<file path="config.mk">
export PLATFORM = ihp-sg13g2
export DESIGN_NAME = wr_logic_param
export DESIGN_NICKNAME = d
export VERILOG_FILES = /design/src/rtl/wr_logic_param.sv
export SDC_FILE = /design/constraint.sdc
export NUM_CORES = 1
export LEC_CHECK = 0
export BUFFER_PORTS_ARGS = -buffer_cell sg13g2_buf_2
export CAP_MARGIN = 20
export CORE_MARGIN = 35
export CORE_UTILIZATION = 50
export CTS_CLUSTER_SIZE = 6
export DETAILED_ROUTE_END_ITERATION = 10
export MAX_ROUTING_LAYER = Metal4
export PLACE_DENSITY = 0.82
export SETUP_SLACK_MARGIN = 0.15
export SYNTH_ARGS = -nofsm -noshare
export SYNTH_HDL_FRONTEND = slang
export SYNTH_SLANG_ARGS = --single-unit
</file>
<file path="constraint.sdc">
create_clock -name wr_clk -period 3.3 [get_ports wr_clk]
set_input_delay 0.33 -clock wr_clk [delete_from_list [all_inputs] [get_ports wr_clk]]
set_output_delay 0.33 -clock wr_clk [all_outputs]
set_load 0.03 [all_outputs]
</file>
<file path="src/rtl/wr_logic_param.sv">
// Write-domain pointer and flag block for an asynchronous FIFO: binary/Gray write pointers and registered flags.
// Optional macro WR_SYNC_EN adds a 2-flop synchroniser on the incoming Gray read pointer.
module wr_logic_param #(
    parameter int ADDR_WIDTH = 4,
    parameter int AF_MARGIN  = 2
) (
    input  logic                  wr_clk,
    input  logic                  wr_rst_n,
    input  logic                  wr_en,
    input  logic                  clear_ovf,
    input  logic [ADDR_WIDTH:0]   wq2_ptr,
    output logic [ADDR_WIDTH-1:0] wr_ptr,
    output logic [ADDR_WIDTH:0]   wr_ptr_gray,
    output logic                  full,
    output logic                  almost_full,
    output logic [ADDR_WIDTH:0]   wr_level,
    output logic                  wr_ack,
    output logic                  overflow
);

    localparam int            PW        = ADDR_WIDTH + 1;
    localparam int            DEPTH     = 1 << ADDR_WIDTH;
    localparam logic [PW-1:0] AF_THRESH = PW'(DEPTH - AF_MARGIN);

    function automatic logic [PW-1:0] bin2gray(input logic [PW-1:0] b);
        return b ^ (b >> 1);
    endfunction

    // Prefix XOR from the MSB down recovers the binary pointer.
    function automatic logic [PW-1:0] gray2bin(input logic [PW-1:0] g);
        logic [PW-1:0] b;
        b[PW-1] = g[PW-1];
        for (int i = PW - 2; i >= 0; i--) begin
            b[i] = b[i+1] ^ g[i];
        end
        return b;
    endfunction

    logic [PW-1:0] wbin_q,  wbin_d;
    logic [PW-1:0] wgray_q, wgray_d;
    logic [PW-1:0] level_q, level_d;
    logic          full_q,  full_d;
    logic          af_q,    af_d;
    logic          ack_q,   ack_d;
    logic          ovf_q,   ovf_d;
    logic          accept;
    logic [PW-1:0] rq;
    logic [PW-1:0] rbin;

`ifdef WR_SYNC_EN
    logic [PW-1:0] rq_meta_q;
    logic [PW-1:0] rq_sync_q;

    always_ff @(posedge wr_clk or negedge wr_rst_n) begin
        if (!wr_rst_n) begin
            rq_meta_q <= '0;
            rq_sync_q <= '0;
        end else begin
            rq_meta_q <= wq2_ptr;
            rq_sync_q <= rq_meta_q;
        end
    end

    assign rq = rq_sync_q;
`else
    assign rq = wq2_ptr;
`endif

    always_comb begin
        accept  = wr_en & ~full_q;
        wbin_d  = wbin_q + {{(PW-1){1'b0}}, accept};
        wgray_d = bin2gray(wbin_d);
        rbin    = gray2bin(rq);
        level_d = wbin_d - rbin;
        // Full when the next write pointer is exactly one lap ahead of the read pointer.
        full_d  = (wgray_d == {~rq[PW-1:PW-2], rq[PW-3:0]});
        af_d    = (level_d >= AF_THRESH);
        ack_d   = accept;
        // A write attempt while full sets the flag even when a clear arrives on the same edge.
        ovf_d   = (ovf_q & ~clear_ovf) | (wr_en & full_q);
    end

    always_ff @(posedge wr_clk or negedge wr_rst_n) begin
        if (!wr_rst_n) begin
            wbin_q  <= '0;
            wgray_q <= '0;
            level_q <= '0;
            full_q  <= 1'b0;
            af_q    <= 1'b0;
            ack_q   <= 1'b0;
            ovf_q   <= 1'b0;
        end else begin
            wbin_q  <= wbin_d;
            wgray_q <= wgray_d;
            level_q <= level_d;
            full_q  <= full_d;
            af_q    <= af_d;
            ack_q   <= ack_d;
            ovf_q   <= ovf_d;
        end
    end

    assign wr_ptr      = wbin_q[ADDR_WIDTH-1:0];
    assign wr_ptr_gray = wgray_q;
    assign full        = full_q;
    assign almost_full = af_q;
    assign wr_level    = level_q;
    assign wr_ack      = ack_q;
    assign overflow    = ovf_q;

endmodule

</file>
# Yosys cells after proc, flatten, opt, wreduce, memory -nomap -nowiden
# Index checks and enable logic that the tools add are counted.
dict set report classes {
  add_sub_neg 2
  magnitude_cmp 1
  eq_ne 1
  n_bitwise 12
}
# cell count
set ops {}
lappend ops {{adder 5 x 1 -> 5 bit} 1}
lappend ops {{== test 5 bit} 1}
lappend ops {{>= comparator 5 x 4 -> 1 bit, second input constant} 1}
lappend ops {{subtractor 5 bit} 1}
lappend ops {{XOR 5 x 4 -> 5 bit} 1}
lappend ops {{XOR 1 bit} 4}
lappend ops {{bitwise AND 1 bit} 3}
lappend ops {{NOT 1 bit} 2}
lappend ops {{NOT 2 bit} 1}
lappend ops {{OR 1 bit} 1}
dict set report word_totals {
  register_bits 19
  input_bits 9
  output_inout_bits 18
  wordCells 23
}

# Logic depth before layout (Yosys ltp)
# Gate-level depths: netlist of the first run.
dict set report logic_depth {
  ltp_word 6
  depth_mapped 10
  mapped_depth_nobuf 10
}

# Worst setup path after synthesis of the first run
# No wires, ideal clock.
dict set report synth_path {
  path_type {register to register}
  start {register full_q, in the netlist full}
  end {register level_q[4], in the netlist wr_level[4]}
  setup_ps 128
  t_arrival_ps 1528
  t_required_ps 3172
  slack_ps 1644
  path_stages_with_launch 9
  n_path_buf 0
  synth_period_minus_slack_ps 1656
  cell_sequence {dfrbpq_1 -> nand2b_2 -> inv_4 -> nand4_1 -> xnor2_1 -> o21ai_1 -> a21o_1 -> mux2_1 -> xnor2_1}
}
dict set report synth_via {
  elab_chain_cells 4
}
# element line
set synth_rtl {}
lappend synth_rtl {{start, declared} 42} ;# logic full_q, full_d;
lappend synth_rtl {{start signal, assigned} 96} ;# full_q <= full_d;
lappend synth_rtl {{NOT 1 bit} 70} ;# accept = wr_en & ~full_q;
lappend synth_rtl {{bitwise AND 1 bit} 70}
lappend synth_rtl {{named net accept} 46} ;# logic accept;
lappend synth_rtl {{adder 5 x 1 -> 5 bit} 71} ;# wbin_d = wbin_q + {{(PW-1){1'b0}}, accept};
lappend synth_rtl {{subtractor 5 bit} 74} ;# level_d = wbin_d - rbin;
lappend synth_rtl {{named net level_d[4]} 41} ;# logic [PW-1:0] level_q, level_d;
lappend synth_rtl {{end signal, assigned} 95} ;# level_q <= level_d;
lappend synth_rtl {{end, declared} 41}
# The timed path passes the listed nets, and every way through them passes these cells.

# Worst setup path in the final report of the first run
dict set report layout_path {
  start {register full_q, in the netlist full}
  end {register af_q, in the netlist almost_full}
}
dict set report layout_via {
  elab_chain_cells 5
}
# element line
set layout_rtl {}
lappend layout_rtl {{NOT 1 bit} 70}
lappend layout_rtl {{bitwise AND 1 bit} 70}
lappend layout_rtl {{named net accept} 46}
lappend layout_rtl {{adder 5 x 1 -> 5 bit} 71}
lappend layout_rtl {{subtractor 5 bit} 74}
lappend layout_rtl {{>= comparator 5 x 4 -> 1 bit} 77} ;# af_d = (level_d >= AF_THRESH);
lappend layout_rtl {{named net af_d} 43} ;# logic af_q, af_d;
lappend layout_rtl {{end signal, assigned} 89} ;# af_q <= 1'b0;
lappend layout_rtl {{end signal, assigned} 97} ;# af_q <= af_d;
lappend layout_rtl {{end, declared} 43}
# The timed path passes the listed nets, and every way through them passes these cells.

==> results of run 1 <==
==> power by group <==
group | switching [uW] | total (uW) | internal [uW]
clock network | 45.8 | 77.8 | 31.9
logic | 393 | 634 | 241
registers | 36.2 | 481 | 445
==> sequential cells by signal, indices dropped and copies added (netlist names) <==
| name | cells |
|---|---|
| full | 1 |
| overflow | 1 |
| wr_level | 5 |
| wr_ptr_gray | 4 |
| wr_ack | 1 |
| almost_full | 1 |
| wbin_q | 5 |
==> per-layer routing <==
layer   routed length (um)  up-vias  part of all wire, %
Metal4                 108        0                  2.3
Metal3                1940       28                   41
Metal2                2710      547                   57
Metal5                   0        -                    0
Metal1                   -      609                    -
==> Yosys cell counts <==
cell | number | area [um^2]
dfrbpq_1 | 18 | 882
buf_8 | 2 | 47.2
inv_1 | 14 | 76.2
inv_4 | 2 | 21.8
and3_1 | 3 | 38.1
and2_1 | 1 | 9.07
nor2_1 | 11 | 79.8
or4_1 | 1 | 14.5
a221oi_1 | 3 | 43.5
nor2b_1 | 1 | 9.07
nand3b_1 | 4 | 50.8
or2_1 | 1 | 9.07
a21o_1 | 2 | 25.4
xor2_1 | 1 | 14.5
mux2_1 | 3 | 54.4
nand3_1 | 9 | 81.6
nand2_2 | 1 | 10.9
a22oi_1 | 4 | 43.4
nand4_1 | 4 | 43.5
nand2b_2 | 1 | 14.5
o21ai_1 | 12 | 109
nor4_1 | 2 | 21.8
or3_1 | 2 | 25.4
nor3_1 | 8 | 72.6
nand2_1 | 7 | 50.8
mux2_2 | 2 | 39.9
xnor2_1 | 25 | 363
buf_1 | 3 | 21.8
a21oi_1 | 5 | 45.4
==> stage by stage <==
step / util [%] / setup slack (ns) / total power (uW)
3_3_place_gp: 58.5 / 1.25 / 1100
3_5_place_dp: 58.5 / 1.21 / 1120
5_1_grt: 59.8 / 1.14 / 1270
6_report: 59.8 / 1.28 / 1190
4_1_cts: 59.8 / 1.32 / 1200
2_1_floorplan: - / 1.64 / 959
==> logic make-up (layout without fill, tap and decap cells) <==
kind of cell / Yosys count / count (layout) / synth area share, %
DFF: 18 / 18 / 38.0
muxes: 5 / 5 / 4.07
xor gates and xnor gates: 26 / 26 / 16.3
AOI/OAI and AO/OA: 26 / 26 / 11.5
buffers and inverters: 21 / 57 / 7.20
and+or+nand+nor: 56 / 56 / 22.9
==> critical path, stage by stage (launching register included) <==
cell and delay [ns]:
dfrbpq_1 0.22, nand2b_2 0.19, inv_4 0.05, buf_1 0.14, nand4_1 0.32, xnor2_1 0.38
nand2_1 0.16, nand3_1 0.10, mux2_1 0.12, nand4_1 0.12, a22oi_1 0.10
==> worst min path at each step <==
stage / endpoint / slack [ns] / depth (start not counted)
after floorplan: overflow / 0.39 / 2
after global placement: overflow / 0.31 / 2
after detailed placement: overflow / 0.31 / 2
after CTS: overflow / 0.33 / 2
after global routing: wr_ptr_gray[2] / 0.34 / 1
final: overflow / 0.33 / 2
==> final cells by class <==
cell class | count | share of cell area, %
flip-flops and latches | 18 | 33.9
repair buffers | 34 | 11.3
multi-input cells | 113 | 48.8
clock buffers | 5 | 1.74
inverters | 16 | 3.77
clock inverters | 2 | 0.419
==> summary.md, run 1 <==
| Metric | Value |
|---|---|
| Flop-to-flop setup slack | 1.28 ns |
| Root Driver | buf_2 |
| Sequential area share after synthesis | approximately two fifths |
| FMAX | just under 500 MHz |
| Worst-path maximum fanout | 6 |
| CTS H-Tree Depth | 2 |
| Hold_sp | overflow |
| Max-cap viol count | 0 |
| Tot GR Track Use | under 10% |
| Status | completed |
| RSZ-0062 raised after global routing | false |
| FF/Latch Area | ~880 um^2 |
| Nets | a little under 200 |
| DR vias/cell | 6.30 |
| GPL Wtd Cong | 0.601 |
| Drt total wl | between 4000 and 5000 um |
| RR Startpoint | full |
| WS Path Type | register to register |
| CP arrival | ~2.1 ns |
| # Taps | 0 |
| Final Setup Violations | 0 |
| Die Y | about 140 um |
| Nature of the critical path endpoint | register |
| Vias | 1184 |
| Hold Path Class | register to register |
| Vias in the first global route | between 1k and 1.5k |
| Hold Fails Final Rpt | 0 |
| Multi-input gate area in the final layout | 1270 um^2 |
| Fraction of layout cells with a size suffix above 1 | 19.7% |
| Power per cell area | ~460 nW/um^2 |
| Antenna-violating nets left | 0 |
| GR Util Metal2 | a little under a tenth |
| N_diodes | 0 |
| Worst r2r path cells | 10 |
| Min Hold Slack | between 0.3 and 0.4 ns |
| Largest net degree at the start of global routing | 9 |
| Clock sink count | 18 |
| Initial Utilization | approximately 53% |
| Count of state elements after synthesis | 18 |
| Max-fanout violation count | 0 |
| Post-Syn Instances | approximately 150 |
| Most frequent cells in the layout | buf_2, xnor2_1, dfrbpq_1, inv_1, o21ai_1 |
| Grt Metal3 use | about 4.6% |
| Worst slew pin tran | 0.355 ns |
| Area delta synth->final | 12.1% |
| TNS Setup | 0 ns |
| Ys Warns | 1 |
| End of the critical path | almost_full |
| FILL cells | roughly 240 |
| Max Slew Vio Count | 0 |
| Max IR drop VDD | ~2500 uV |
| Minimum clock period | between 2 and 2.5 ns |
| Die Area | about 19000 um^2 |
| CTS tree | built |
| DRC viols | 0 |
| First-pass GRT wire length | 7290 um |
| Worst-case clock buffer depth | 2 |
| Rows | 17 |
| Slew HR | 85.8% |
| Dpl cells | between 150 and 200 |
| CTS buffer count | 5 |
| Worst skew pair latency | approximately 0.19 ns |
| Placement Cell Area | around 2500 um^2 |
| Num ports | 27 |
| Commonest non-fill, non-tap cell in the layout | buf_2 |
| Total core area | 4350 um^2 |
| Antenna violations before repair | 0 |
| Net Count, Synth | between 150 and 200 |
| Yosys cell types | 29 |
| Total grt overflow | 0 |
| DRT Pass-1 Iters | 4 |
| Die width | around 140 um |
| Clock Pin Slew Worst Setup and Hold Paths | 0.06 ns |
| 1st-iter DRT viols | between 50 and 60 |
| Terminus of the critical flop-to-flop path | almost_full |
| Global routing's busiest layer | Metal2 |
| Setup repair bufs after CTS | 0 |
| Post-CTS sizing | 0 |
| Buffers on Ports | 26 |
| Required time of the critical path | roughly 3.4 ns |
| Lkg Pwr | roughly 0.12 uW |
| Hpwl dp | around 4000 um |
| Worst setup SP type | register |
| Metal4 GRT Util | 0% |
| Hold buffer count at CTS | 0 |
| Syn Std Cell Area | approximately 2300 um^2 |
| Final worst path period share | between 60% and 70% |
| Syn avg cell area | 15.3 um^2 |
| CP startpoint | full |
| Skew final | ~0.0091 ns |
| Wire length per cell | around 25 um |
| Layout Cells excl Fill | 188 |
| Final Cell Area | approximately 2600 um^2 |
Power figures use the tool's default switching activity.
==> inputs of run 2 (changes only) <==
clock period = 2.1 ns   (was 3.3 ns; I/O delays follow)
==> run 2 against run 1 <==
Effect of this change: first-iteration DRC count increased by 90%; die area unchanged; largest power group unchanged; highest routed layer unchanged; sequential share of layout area decreased by 0.094 points; worst hold slack got worse by 0.11 ns; critical path type unchanged; via count decreased by 5.8%.
==> summary.md, run 2 (same netlist as run 1, synthesis figures left out) <==
| Metric | Value |
|---|---|
| Status | completed |
| Wire length per cell | 23.9 um (-5.6%) |
| Hold buffer count at CTS | 0 (unchanged) |
| Root Driver | buf_2 |
| Hold_sp | wq2_ptr[3] |
| Final worst path period share | 83.1% (+22 points) |
| Hold Fails Final Rpt | 0 (unchanged) |
| Area delta synth->final | 12.4% |
| Power per cell area | 712 nW/um^2 (+55%) |
| DRC viols | 0 (unchanged) |
| Antenna-violating nets left | 0 (unchanged) |
| Lkg Pwr | 0.120 uW (-1.2%) |
| Largest net degree at the start of global routing | 9 (unchanged) |
| CP arrival | 1.81 ns (-0.27 ns) |
| Worst-case clock buffer depth | 2 (unchanged) |
| Die width | 138 um (unchanged) |
| DRT Pass-1 Iters | 4 (unchanged) |
| WS Path Type | register to register |
| Min Hold Slack | 0.221 ns (-0.110 ns) |
| Worst setup SP type | register |
| Nets | 198 (+0.51%) |
| Fraction of layout cells with a size suffix above 1 | 19.6% (-0.10 points) |
| Total grt overflow | 0 (unchanged) |
| Clock sink count | 18 (unchanged) |
| CP max stage cell | xnor2_1 |
| Hold Path Class | input port to register |
| Max Slew Vio Count | 0 (unchanged) |
| Die Area | 19100 um^2 (unchanged) |
| Max-cap viol count | 0 (unchanged) |
| FMAX | 573 MHz (+16%) |
| Commonest non-fill, non-tap cell in the layout | buf_2 |
| Worst path cell trace | nand2b_2 -> inv_4 -> xnor2_1 -> nand3_1 -> o21ai_1 -> nor2_1 -> mux2_1 -> nand4_1 -> a22oi_1 |
| Antenna violations before repair | 0 (unchanged) |
| Tot GR Track Use | 4.42% (-0.15 points) |
| Crit-path max cell delay | 0.25 ns (-0.13 ns) |
| CTS tree | built |
| GPL Wtd Cong | 0.605 (+0.67%) |
| Worst skew pair latency | 0.19 ns (about the same) |
| Buffers on Ports | 26 (unchanged) |
| Vias | 1115 (-5.8%) |
| Post-CTS sizing | 0 (unchanged) |
| Final Setup Violations | 0 (unchanged) |
| Most frequent cells in the layout | buf_2, xnor2_1, dfrbpq_1, inv_1, o21ai_1 |
| First-pass GRT wire length | 7170 um (-1.6%) |
| Worst slew pin tran | 0.323 ns (-0.0327 ns) |
| Buf/Inv on CP | 1 (-1) |
| TNS Setup | 0 ns (unchanged) |
| DR vias/cell | 5.90 (-6.3%) |
| Max IR drop VDD | 4850 uV (+92%) |
| CP startpoint | full |
| Max-fanout violation count | 0 (unchanged) |
| Setup repair bufs after CTS | 0 (unchanged) |
| Vias in the first global route | 1152 (+3.8%) |
| Multi-input gate area in the final layout | 1270 um^2 (unchanged) |
| Die Y | 138 um (unchanged) |
| Total core area | 4350 um^2 (unchanged) |
| Num ports | 27 (unchanged) |
| Skew final | 0.00919 ns (+0.000101 ns) |
| N_diodes | 0 (unchanged) |
| Nature of the critical path endpoint | register |
| Slew HR | 87.1% (+1.3 points) |
| Initial Utilization | 53.3% (unchanged) |
| 1st-iter DRT viols | 99 (+90%) |
| # Taps | 0 (unchanged) |
| Hpwl dp | 3720 um (-6.3%) |
| RR Startpoint | full |
| Drt total wl | 4520 um (-5.1%) |
| CTS H-Tree Depth | 2 (unchanged) |
| Family with the most delay on the worst path | simple AND/OR/NAND/NOR gates |
| Minimum clock period | 1.75 ns (-0.274 ns) |
| Clock Pin Slew Worst Setup and Hold Paths | 0.06 ns (about the same) |
| Required time of the critical path | 2.16 ns (-1.20 ns) |
| CTS buffer count | 5 (unchanged) |
| FF/Latch Area | 882 um^2 (unchanged) |
| RSZ-0062 raised after global routing | false |
| Worst-path maximum fanout | 7 (+1) |
| FILL cells | 242 (+1.3%) |
| Rows | 17 (unchanged) |
-- run 2: final cells by class --
type	count	area share, %
clock buffer	5	1.74
clock inverter	2	0.418
inverter	16	3.76
multi-input combinational	113	48.7
sequential	18	33.8
timing repair buffer	35	11.6
-- run 2: final timing paths --
| path | cells past startpoint | slack, ns | endpoint |
|---|---|---|---|
| max reg2reg | 9 | 0.35 | almost_full |
| min in group asynchronous | 1 | 0.24 | wbin_q[2] |
| max in group asynchronous | 2 | 1.59 | wr_level[1] |
| min | 2 | 0.22 | almost_full |
| max | 9 | 0.35 | almost_full |
| min reg2reg | 2 | 0.33 | overflow |
-- run 2: worst register-to-register path, stage delays in order, from the launching register on --
cell,delay [ns]
dfrbpq_1,0.21
nand2b_2,0.19
inv_4,0.05
xnor2_1,0.25
nand3_1,0.17
o21ai_1,0.21
nor2_1,0.18
mux2_1,0.17
nand4_1,0.11
a22oi_1,0.09
-- run 2: where the power goes --
part	switching, uW	internal, uW
registers	49.2	699
clock network	71.3	50.1
logic	607	380
total	727	1130
-- run 2: metal layers --
layer | vias to the layer above | wire (um) | track usage, % | share of wire, %
Metal2 | 488 | 2590 | 8.54 | 57
Metal4 | 0 | 77 | 0 | 1.7
Metal3 | 20 | 1850 | 4.67 | 41
Metal1 | 607 | - | - | -
Metal5 | - | 0 | - | 0
-- run 2: per-stage QoR --
stage / instance area [um^2] / utilization [%] / power [uW] / std cells / worst slack (ns)
floorplan: 2320 / - / 1510 / 152 / 0.444
global placement: 2550 / 58.7 / 1720 / 182 / 0.393
detailed placement: 2550 / 58.7 / 1750 / 182 / 0.251
CTS: 2610 / 59.9 / 1870 / 189 / 0.394
global route: 2610 / 59.9 / 1990 / 189 / 0.193
finish: 2610 / 59.9 / 1860 / 189 / 0.354
==> inputs of run 3 (changes only) <==
clock period = 1.7 ns   (was 2.1 ns; I/O delays follow)
==> run 3 against run 2 <==
Effect of this change: final cell count grew 21%; via count grew 28%; utilization grew 7.8 points; sequential cell count is the same; critical path depth grew 2; first-iteration DRC count shrank 15%; non-clock buffer count grew 39; count of clock-buffer cells in the layout grew 1; register-to-register slack lost 0.21 ns.
==> summary.md, run 3 (same netlist as run 1, synthesis figures left out) <==
| Metric | Value |
|---|---|
| Required time of the critical path | 1.77 ns (-0.39 ns) |
| Tot GR Track Use | 4.86% (+0.44 points) |
| CTS buffer count | 5 (unchanged) |
| Largest net degree at the start of global routing | 9 (unchanged) |
| Final worst path period share | 91.2% (+8.1 points) |
| Worst skew pair latency | 0.19 ns (about the same) |
| CTS H-Tree Depth | 2 (unchanged) |
| Total core area | 4350 um^2 (unchanged) |
| Max IR drop VDD | 7730 uV (+60%) |
| Rows | 17 (unchanged) |
| Max Slew Vio Count | 0 (unchanged) |
| Clock Pin Slew Worst Setup and Hold Paths | 0.07 ns (about the same) |
| Max-cap viol count | 0 (unchanged) |
| DRT Pass-1 Iters | 4 (unchanged) |
| Worst-path maximum fanout | 5 (-2) |
| Fraction of layout cells with a size suffix above 1 | 24.9% (+5.3 points) |
| Most frequent cells in the layout | buf_2, buf_1, xnor2_1, inv_1, dfrbpq_1 |
| 1st-iter DRT viols | 84 (-15%) |
| Wire length per cell | 24.6 um (+2.7%) |
| Worst setup SP type | register |
| Overall power | 2630 uW (+41%) |
| Minimum clock period | 1.55 ns (-0.195 ns) |
| Lkg Pwr | 0.112 uW (-7.2%) |
| Die Area | 19100 um^2 (unchanged) |
| Final Setup Violations | 0 (unchanged) |
| Slew HR | 90.2% (+3.0 points) |
| WS Path Type | register to register |
| Num ports | 27 (unchanged) |
| Skew final | 0.0153 ns (+0.00612 ns) |
| Die width | 138 um (unchanged) |
| Hold Fails Final Rpt | 0 (unchanged) |
| Drt total wl | 5620 um (+24%) |
| GPL Wtd Cong | 0.602 (-0.59%) |
| Commonest non-fill, non-tap cell in the layout | buf_2 |
| Clock sink count | 18 (unchanged) |
| Vias in the first global route | 1252 (+8.7%) |
| Power per cell area | 891 nW/um^2 (+25%) |
| Worst slew pin tran | 0.247 ns (-0.0757 ns) |
| Hpwl dp | 3960 um (+6.6%) |
| Area delta synth->final | 27.1% |
| Worst-case clock buffer depth | 2 (unchanged) |
| Max-fanout violation count | 0 (unchanged) |
| FMAX | 645 MHz (+13%) |
| Nature of the critical path endpoint | register |
| Buffers on Ports | 26 (unchanged) |
| Hold Path Class | input port to register |
| N_diodes | 0 (unchanged) |
| Root Driver | buf_2 |
| CP arrival | 1.62 ns (-0.19 ns) |
| TNS Setup | 0 ns (unchanged) |
| # Taps | 0 (unchanged) |
| DRC viols | 0 (unchanged) |
| Die Y | 138 um (unchanged) |
| First-pass GRT wire length | 7830 um (+9.2%) |
| Initial Utilization | 53.3% (unchanged) |
| Total grt overflow | 0 (unchanged) |
| Nets | 237 (+20%) |
| RSZ-0062 raised after global routing | true |
| Antenna-violating nets left | 0 (unchanged) |
| CTS tree | built |
| Antenna violations before repair | 0 (unchanged) |
| Vias | 1431 (+28%) |
| DR vias/cell | 6.25 (+5.9%) |
| Status | completed |
-- run 3: through the flow --
stage               setup WS (ns)  hold slack [ns]  cell area [um^2]  std cells  util (%)
detailed placement         0.0626            0.332              2610        189      59.9
floorplan                   0.136            0.249              2320        152         -
global route               0.0258            0.166              2950        229      67.8
CTS                         0.151            0.169              2830        217      65.1
global placement            0.141            0.311              2610        189      59.9
finish                      0.149            0.173              2950        229      67.8
-- run 3: power breakdown --
group	total [uW]	internal [uW]	switching (uW)
clock	160	68.5	91.6
sequential	934	869	64.8
combinational	1530	656	876
-- run 3: worst paths after layout --
path	startpoint	slack, ns	cells after the start	end
hold / removal	wq2_ptr[3]	0.17	2	almost_full
setup reg to reg	full	0.15	11	wr_level[4]
min in group asynchronous	wr_rst_n	0.21	1	wr_level[4]
hold reg to reg	overflow	0.35	2	overflow
setup / recovery	full	0.15	11	wr_level[4]
max in group asynchronous	wr_rst_n	1.02	3	wr_ptr_gray[0]
-- run 3: repair_timing --
| action | in CTS | in global routing |
|---|---|---|
| hold buffers | 0 | 0 |
| setup buffers | 20 | 12 |
| setup endpoints to repair | 2 | 5 |
| pin swaps | 7 | 13 |
| resized for setup | 2 | 10 |
-- run 3: per-layer routing --
layer / routed length (um) / part of all wire, % / track usage, %
Metal2: 2980 / 53 / 9.64
Metal3: 2180 / 39 / 4.92
Metal4: 463 / 8.2 / 0
Metal5: 0 / 0 / -
-- run 3: worst max-delay path, stage by stage, from the launching register on --
cell	delay [ns]
dfrbpq_2	0.21
nand2b_2	0.13
inv_4	0.04
xnor2_1	0.13
buf_2	0.12
nand3_1	0.09
o21ai_1	0.22
o21ai_1	0.13
buf_2	0.10
o21ai_1	0.04
mux2_1	0.12
xnor2_1	0.09
-- run 3: final cells by class --
| cell class | instances | area (um^2) |
|---|---|---|
| fillers | 187 | 1400 |
| multi-input cells | 113 | 1280 |
| clock inverters | 2 | 10.9 |
| inverters | 16 | 99.8 |
| clock buffers | 6 | 52.6 |
| repair buffers | 74 | 613 |
| flip-flops and latches | 18 | 887 |
